[config.mk]
export PLATFORM = asap7
export DESIGN_NAME = echo_sample_buffer
export DESIGN_NICKNAME = d
export VERILOG_FILES = /design/src/rtl/echo_sample_buffer_pkg.sv /design/src/rtl/echo_sample_buffer_ram.sv /design/src/rtl/echo_sample_buffer.sv
export SDC_FILE = /design/constraint.sdc
export NUM_CORES = 1
export LEC_CHECK = 0
export ABC_AREA = 0
export BUFFER_PORTS_ARGS = -buffer_cell BUFx2_ASAP7_75t_R
export CORE_ASPECT_RATIO = 0.7
export CORE_UTILIZATION = 40
export CORNER = TC
export DETAILED_ROUTE_END_ITERATION = 10
export HOLD_SLACK_MARGIN = 15.0
export SETUP_SLACK_MARGIN = 20.0
export SYNTH_ARGS = -nofsm -noshare
export SYNTH_HDL_FRONTEND = slang
export SYNTH_HIERARCHICAL = 1
export SYNTH_MINIMUM_KEEP_SIZE = 0
export SYNTH_SLANG_ARGS = --single-unit
[constraint.sdc]
# times in ps, capacitances in fF
create_clock -name clk -period 390 [get_ports clk]
set_input_delay 19.5 -clock clk [delete_from_list [all_inputs] [get_ports clk]]
set_output_delay 19.5 -clock clk [all_outputs]
set_load 1 [all_outputs]
[src/rtl/echo_sample_buffer_pkg.sv]
// Shared definitions for the echo acquisition path: word format and buffer depth.
// The control unit's buffer input is typed with echo_word_t so both sides stay in step.
package pack;

    localparam int ECHO_W     = 25;
    localparam int ECHO_DEPTH = 16;

    typedef logic [ECHO_W-1:0] echo_word_t;

endpackage : pack

[src/rtl/echo_sample_buffer_ram.sv]
// Simple dual-port storage array for the echo buffer: synchronous write,
// combinational read, no reset on the contents.
module echo_buf_ram #(
    parameter int DEPTH = 16,
    parameter int WIDTH = 25,
    parameter int AW    = $clog2(DEPTH)
) (
    input  logic             clk,
    input  logic             wr_en,
    input  logic [AW-1:0]    wr_addr,
    input  logic [WIDTH-1:0] wr_data,
    input  logic [AW-1:0]    rd_addr,
    output logic [WIDTH-1:0] rd_data
);

    logic [WIDTH-1:0] mem_r [DEPTH];

    // Array write; contents are don't-care until written, so no reset.
    always_ff @(posedge clk) begin
        if (wr_en) begin
            mem_r[wr_addr] <= wr_data;
        end
    end

    assign rd_data = mem_r[rd_addr];

endmodule : echo_buf_ram

[src/rtl/echo_sample_buffer.sv]
// Elastic FIFO between echo acquisition and the control unit, with registered
// read data, occupancy/status decodes and a sticky overflow flag.
module echo_sample_buffer
    import pack::*;
#(
    parameter int DEPTH    = ECHO_DEPTH,
    parameter int WIDTH    = ECHO_W,
    parameter int AF_LEVEL = DEPTH - 2
) (
    input  logic                     clk,
    input  logic                     rst_n,
    input  logic                     flush,
    input  logic                     wr_en,
    input  logic [WIDTH-1:0]         wr_data,
    input  logic                     send_en,
    output logic [WIDTH-1:0]         buf_data,
    output logic                     buf_valid,
    output logic                     empty,
    output logic                     full,
    output logic                     almost_full,
    output logic                     overflow,
    output logic [$clog2(DEPTH):0]   count
);

    localparam int AW = $clog2(DEPTH);
    localparam int CW = AW + 1;

    logic [AW-1:0]    wp_r;
    logic [AW-1:0]    rp_r;
    logic [CW-1:0]    count_r;
    logic [CW-1:0]    count_next_s;
    logic [WIDTH-1:0] rd_data_s;
    logic             push_s;
    logic             pop_s;
    logic             drop_s;

    assign empty       = (count_r == {CW{1'b0}});
    assign full        = (count_r == CW'(DEPTH));
    assign almost_full = (count_r >= CW'(AF_LEVEL));
    assign count       = count_r;

    // A pop at full frees the slot, so a simultaneous write is accepted; flush blocks both.
    assign pop_s  = send_en && !empty && !flush;
    assign push_s = wr_en && (!full || pop_s) && !flush;
    assign drop_s = wr_en && !push_s && !flush;

    echo_buf_ram #(
        .DEPTH (DEPTH),
        .WIDTH (WIDTH),
        .AW    (AW)
    ) u_ram (
        .clk     (clk),
        .wr_en   (push_s),
        .wr_addr (wp_r),
        .wr_data (wr_data),
        .rd_addr (rp_r),
        .rd_data (rd_data_s)
    );

    // Occupancy update from the push/pop pair.
    always_comb begin
        count_next_s = count_r;
        case ({push_s, pop_s})
            2'b10:   count_next_s = count_r + CW'(1);
            2'b01:   count_next_s = count_r - CW'(1);
            default: count_next_s = count_r;
        endcase
    end

    // Pointers, occupancy, overflow and the registered read port.
    always_ff @(posedge clk or negedge rst_n) begin
        if (!rst_n) begin
            wp_r      <= {AW{1'b0}};
            rp_r      <= {AW{1'b0}};
            count_r   <= {CW{1'b0}};
            buf_data  <= {WIDTH{1'b0}};
            buf_valid <= 1'b0;
            overflow  <= 1'b0;
        end else if (flush) begin
            wp_r      <= {AW{1'b0}};
            rp_r      <= {AW{1'b0}};
            count_r   <= {CW{1'b0}};
            buf_valid <= 1'b0;
            overflow  <= 1'b0;
        end else begin
            if (push_s) begin
                wp_r <= wp_r + AW'(1);
            end
            if (pop_s) begin
                rp_r     <= rp_r + AW'(1);
                buf_data <= rd_data_s;
            end
            if (drop_s) begin
                overflow <= 1'b1;
            end
            buf_valid <= pop_s;
            count_r   <= count_next_s;
        end
    end

endmodule : echo_sample_buffer

* Word-level counts from Yosys, hierarchy flattened
Memory sizes are Yosys's and may differ from the RTL's. A register that Yosys moved wholly into a read port is not among the register bits. Cells that the tools add are included.
Word-level totals: RAM bits 400, output and inout bits 35, register bits 15, input bits 30, memories kept 1, word-level logic and storage cells 44
Memories:
- u_ram.mem_r | depth 16, bits a word 25, rd ports 1, clocked after memory_dff 1, wr ports 1, line echo_sample_buffer_ram.sv:16 | logic [WIDTH-1:0] mem_r [DEPTH];
Operators by class: $lt $le $gt $ge 1, bitwise logic cells 1, add/subtract/negate cells 4, muxes and demuxes 11, equality and inequality tests 3, reductions and logical operators 18
Operators with widths (count):
- $mux 4 | 4
- $pmux 5 s2 | 1
- $add 4x1->4 const B | 2
- $logic_and 1x1->1 | 6
- $reduce_bool 2->1 | 3
- $add 5x1->5 const B | 1
- $eq 5x5->1 const B | 1
- $ge 5x4->1 const B | 1
- $logic_not 1->1 | 5
- $logic_not 5->1 | 1
- $mux 1 | 5
- $mux 5 | 1
- $sub 5x1->5 const B | 1
- $reduce_bool 3->1 | 1
- $eq 2x1->1 const B | 1
- $eq 2x2->1 const B | 1
- $reduce_and 2->1 | 1
- $logic_or 1x1->1 | 1
- $not 1->1 | 1

* Depth between registers and ports, before layout
depth in word-level cells 12, mapped depth 13, mapped depth without buffers 10

* Cells and area by module
The synthesis kept the hierarchy.
Modules (own cells, without submodules):
- echo_buf_ram | area each 270.809 sq um, seq. area each 116.640 sq um, instances 1, cells each 2097
- echo_sample_buffer | area each 30.064 sq um, seq. area each 15.163 sq um, instances 1, cells each 218

* Worst setup path after synthesis
OpenSTA, ideal clock, no wires.
kind register to register, start point reg count_r[3], in the netlist count[3], end point reg count_r[3], in the netlist count[3], setup slack -29.6 ps, cell stages (with the launch flop) 13, setup time 8.4 ps, clock period less this slack 419.6 ps, required time 381.6 ps, path buffers 2, arrival time 411.2 ps, cells stage by stage DFFASRHQNx1 AND5x2 OR3x1 BUFx2 BUFx2 NOR2x1 FAx1 INVx1 FAx1 INVx1 OR3x1 AND4x1 AO21x2
Between the ends: longest elaborated chain between the ends 10, elaborated cells between the ends (all ways) 16, classes of those cells add/sub: 2; eq/ne: 3; mux: 2; reduce/logical: 9
Ends and longest elaborated chain:
- start, declared | line echo_sample_buffer.sv:30 | logic [CW-1:0] count_r;
- start signal, assigned | line echo_sample_buffer.sv:75 | count_r <= {CW{1'b0}};
- start signal, assigned | line echo_sample_buffer.sv:82 | count_r <= {CW{1'b0}};
- start signal, assigned | line echo_sample_buffer.sv:97 | count_r <= count_next_s;
- $logic_not 5->1 (*) | line echo_sample_buffer.sv:37 | assign empty = (count_r == {CW{1'b0}});
- via empty | line echo_sample_buffer.sv:18 | output logic empty,
- $logic_not 1->1 (*) | line echo_sample_buffer.sv:43 | assign pop_s = send_en && !empty && !flush;
- $logic_and 1x1->1 (*) (2 in series) | line echo_sample_buffer.sv:43
- $logic_or 1x1->1 | line echo_sample_buffer.sv:44 | assign push_s = wr_en && (!full || pop_s) && !flush;
- $logic_and 1x1->1 (2 in series) | line echo_sample_buffer.sv:44
- $eq 2x1->1 / $eq 2x2->1 (equally long branches) | line echo_sample_buffer.sv:63 | case ({push_s, pop_s})
- $pmux 5 s2 | line echo_sample_buffer.sv:63
- $mux 5 | line echo_sample_buffer.sv:79 | end else if (flush) begin
Mark *: on every way through the listed nets, which the timed path passes. The rest lies on a longest branch. A chain may end at the register's enable or synchronous reset.

* Worst setup path in the final report
start point reg count_r[2], in the netlist count[2], end point reg count_r[4], in the netlist count[4]
Between the ends: longest elaborated chain between the ends 10, elaborated cells between the ends (all ways) 16, classes of those cells add/sub: 2; eq/ne: 3; mux: 2; reduce/logical: 9
Ends and longest elaborated chain (line):
- $logic_not 5->1 | echo_sample_buffer.sv:37
- $logic_not 1->1 | echo_sample_buffer.sv:43
- $logic_and 1x1->1 (2 in series) | echo_sample_buffer.sv:43
- $logic_or 1x1->1 | echo_sample_buffer.sv:44
- $logic_and 1x1->1 (2 in series) | echo_sample_buffer.sv:44
- $eq 2x1->1 / $eq 2x2->1 (equally long branches) | echo_sample_buffer.sv:63
- $pmux 5 s2 | echo_sample_buffer.sv:63
- $mux 5 | echo_sample_buffer.sv:79
Parallel ways exist; a longest one is shown, timed or not.

==> run metrics <==
worst skew pair latency 96 ps; Port-buffer cells 64; critical path launch point type register; gr ovfl total 0; # nets final 2463; Clock Power Share 20.3%; crit end category register; Hold Worst Slack 20.8 ps; Die ar. 868 µm²; Power per Cell Area 14700 nW/µm²; Layout Cells excl Fill 2658; Detailed Route Iter0 Violations 587; total net switching power 1.39 mW; CP peak stage delay 76 ps; switching share of total power 29.2%; outcome finished clean; worst path buffer plus inverter count 1; drt wl/cell 2.38 µm; # fillers 3495; internal power 3.35 mW; H-Tree Level Count 1; setup TNS 0 ps; placed inst area 303 µm²; placed cell count 2479; Die W 34.8 µm; Slew Limit Fails 0; GPL Wtd Cong 0.556; dpl hpwl 3.77 mm; ant diodes 0; # clock sinks 440; vias in the first global route 18100; Vias 20300; synth unique cells 38; synthesized cell area 301 µm²; HP Class in -> reg; combinational power share 36.3%; Pleak 287 nW; share of cells above drive strength 1 31.1%; Die Y 24.9 µm; # DRC 0; first-pass GRT wire length 9.72 mm; Clock Skew 11.4 ps; drt first pass iters 4; post-route minimum period 362 ps; Hold Fails Final Rpt 0; Clock Path Buffers 3; max-cap violations 0; register area share after synthesis 43.8%; Design Area, Final 323 µm²; Setup Viol. Count Final 0; CP Cell Sequence AND5x2, OR3x1, NOR2x2, FAx1, BUFx3, AND3x1, OR5x1, NAND2x1, AO32x1; area added between synthesis and finish 7.43%; critical path class reg -> reg; final worst path period share 92.8%; row count 84; Data required, critical path 462 ps; largest net degree at the start of global routing 102; CP Data Arrival Time 434 ps; ANT nets after route 0; most frequent cells in the layout 400 x DFFHQNx1, 358 x NAND2x1, 282 x AO21x1; Num CTS Buffers 22; Ys Warns 33; CTS root buffer BUFx8; CTS tree done; unrepaired setup endpoints after global routing false; relative slew slack 31.7%; CP max-delay cell DFFASRHQNx1; Boundary Pins 65; crit-path max FO 5; Yosys reg bits 440; Max Freq 2.76 GHz; Avg Synthesized Cell Area 0.130 µm²; most common cell after layout, fill and taps aside DFFHQNx1; core area 742 µm²; synthesized instance count 2315; worst slew pin tran 219 ps; Initial Utilization 40.5%; Clk pin slew, worst setup/hold paths 20 ps; gr usage total 8.57%; largest delay contributor family on the critical path simple AND/OR/NAND/NOR gates; worst-case vdd ir drop 7.38 mV; drt via density 7.63; Post-Route WL 6.34 mm; Seq pwr share 43.4%
-- path summary, 6_finish.rpt --
check	from	to	slack, ps	cells after the start
max	count[2]	count[4]	28	9
min	wr_data[23]	u_ram/mem_r[11][23]	21	5
max reg2reg	count[2]	count[4]	28	9
min reg2reg	u_ram/mem_r[1][19]	u_ram/mem_r[1][19]	65	2
max in group asynchronous	rst_n	buf_data[10]	296	6
min in group asynchronous	rst_n	buf_data[21]	28	6
-- final cells by class --
cell class	instances	area [µm²]	area share, %
multi-input cells	1418	139	43.1
clock buffers	34	9.21	2.85
well taps	211	6.15	1.90
clock inverters	6	0.467	0.144
repair buffers	256	23.4	7.24
inverters	253	11.2	3.46
flip-flops and latches	440	132	40.8
tie cells	40	1.75	0.541
-- worst register-to-register path: cells and delay by family, from the launching register on --
family / cells / stage delay, ps
AND/OR/NAND/NOR: 6 / 185
buffers and inverters: 1 / 28
adder cells (fa/ha/maj): 1 / 29
flip-flops: 1 / 76
AO/OA/AOI/OAI: 1 / 24
-- cells by family after synthesis --
family / share of synthesized area, %
DFF: 43.8
adders and majority gates: 0.136
and+or+nand+nor: 21.9
AOI/OAI and AO/OA: 24.0
other: 0.0145
xor gates and xnor gates: 0.267
buffers and inverters: 9.91
-- stage by stage --
stage / setup WS (ps) / power, mW / utilization [%]
6_report: 28.2 / 4.74 / 43.6
3_3_place_gp: 16.5 / 3.74 / 40.8
5_1_grt: 20.5 / 4.87 / 43.6
2_1_floorplan: -1.79 / 3.54 / -
4_1_cts: 21.3 / 4.72 / 43.3
3_5_place_dp: 16.1 / 3.74 / 40.8
-- sequential cells by signal (all words and copies together), names as in the netlist --
register	flops
count	5
rp_r	4
buf_data	25
buf_valid	1
wp_r	4
u_ram/mem_r	400
overflow	1
-- power groups by stage --
stage	registers [mW]	clock network, mW	logic (mW)
after global routing	2.07	1.00	1.80
after CTS	2.06	0.971	1.69
after global placement	2.11	0	1.63
after detailed placement	2.11	0	1.64
after floorplan	2.08	0	1.46
final	2.06	0.961	1.72
-- synth_stat cells, drive strengths merged --
library cell  count  area share [%]
OR5               5            0.20
FA                2            0.14
DFFASRHQN        40             5.0
AND4              4            0.14
OR4               4            0.14
OR3              14            0.41
TIEHI             1           0.015
AOI21             1           0.039
AND5              6            0.58
NOR2            256             7.4
NAND2           358              10
OA31              1           0.073
AO32              1           0.039
INV             253             3.7
OA33             50             2.4
BUF             203             6.2
AOI211            1           0.058
OR2               3           0.087
OAI21             5            0.19
AND3             35             1.1
DFFHQN          400              39
AND2             31             1.4
OA21            153             5.2
AO21            283             8.2
OA211           200             7.8
XNOR2             5            0.27
-- what timing repair did --
| action | 4_1_cts | 5_1_grt |
|---|---|---|
| setup endpoints to repair | 7 | 140 |
| hold buffers | 119 | 0 |
| gates cloned | 0 | 0 |
| resized for setup | 0 | 2 |
| setup buffers | 5 | 15 |
| pin swaps | 0 | 2 |
| hold endpoints to repair | 450 | 0 |
-- metal layers --
metal,wire length [µm],vias up,share of wire (%),GRT usage [%]
M1,-,7837,-,-
M2,2840,11400,45,22.3
M3,2900,975,46,16.8
M4,487,93,7.7,1.37
M5,115,0,1.8,1.18
M6,0,0,0,0
M7,0,-,0,0
Note: power is estimated with default switching activity, not from simulation.
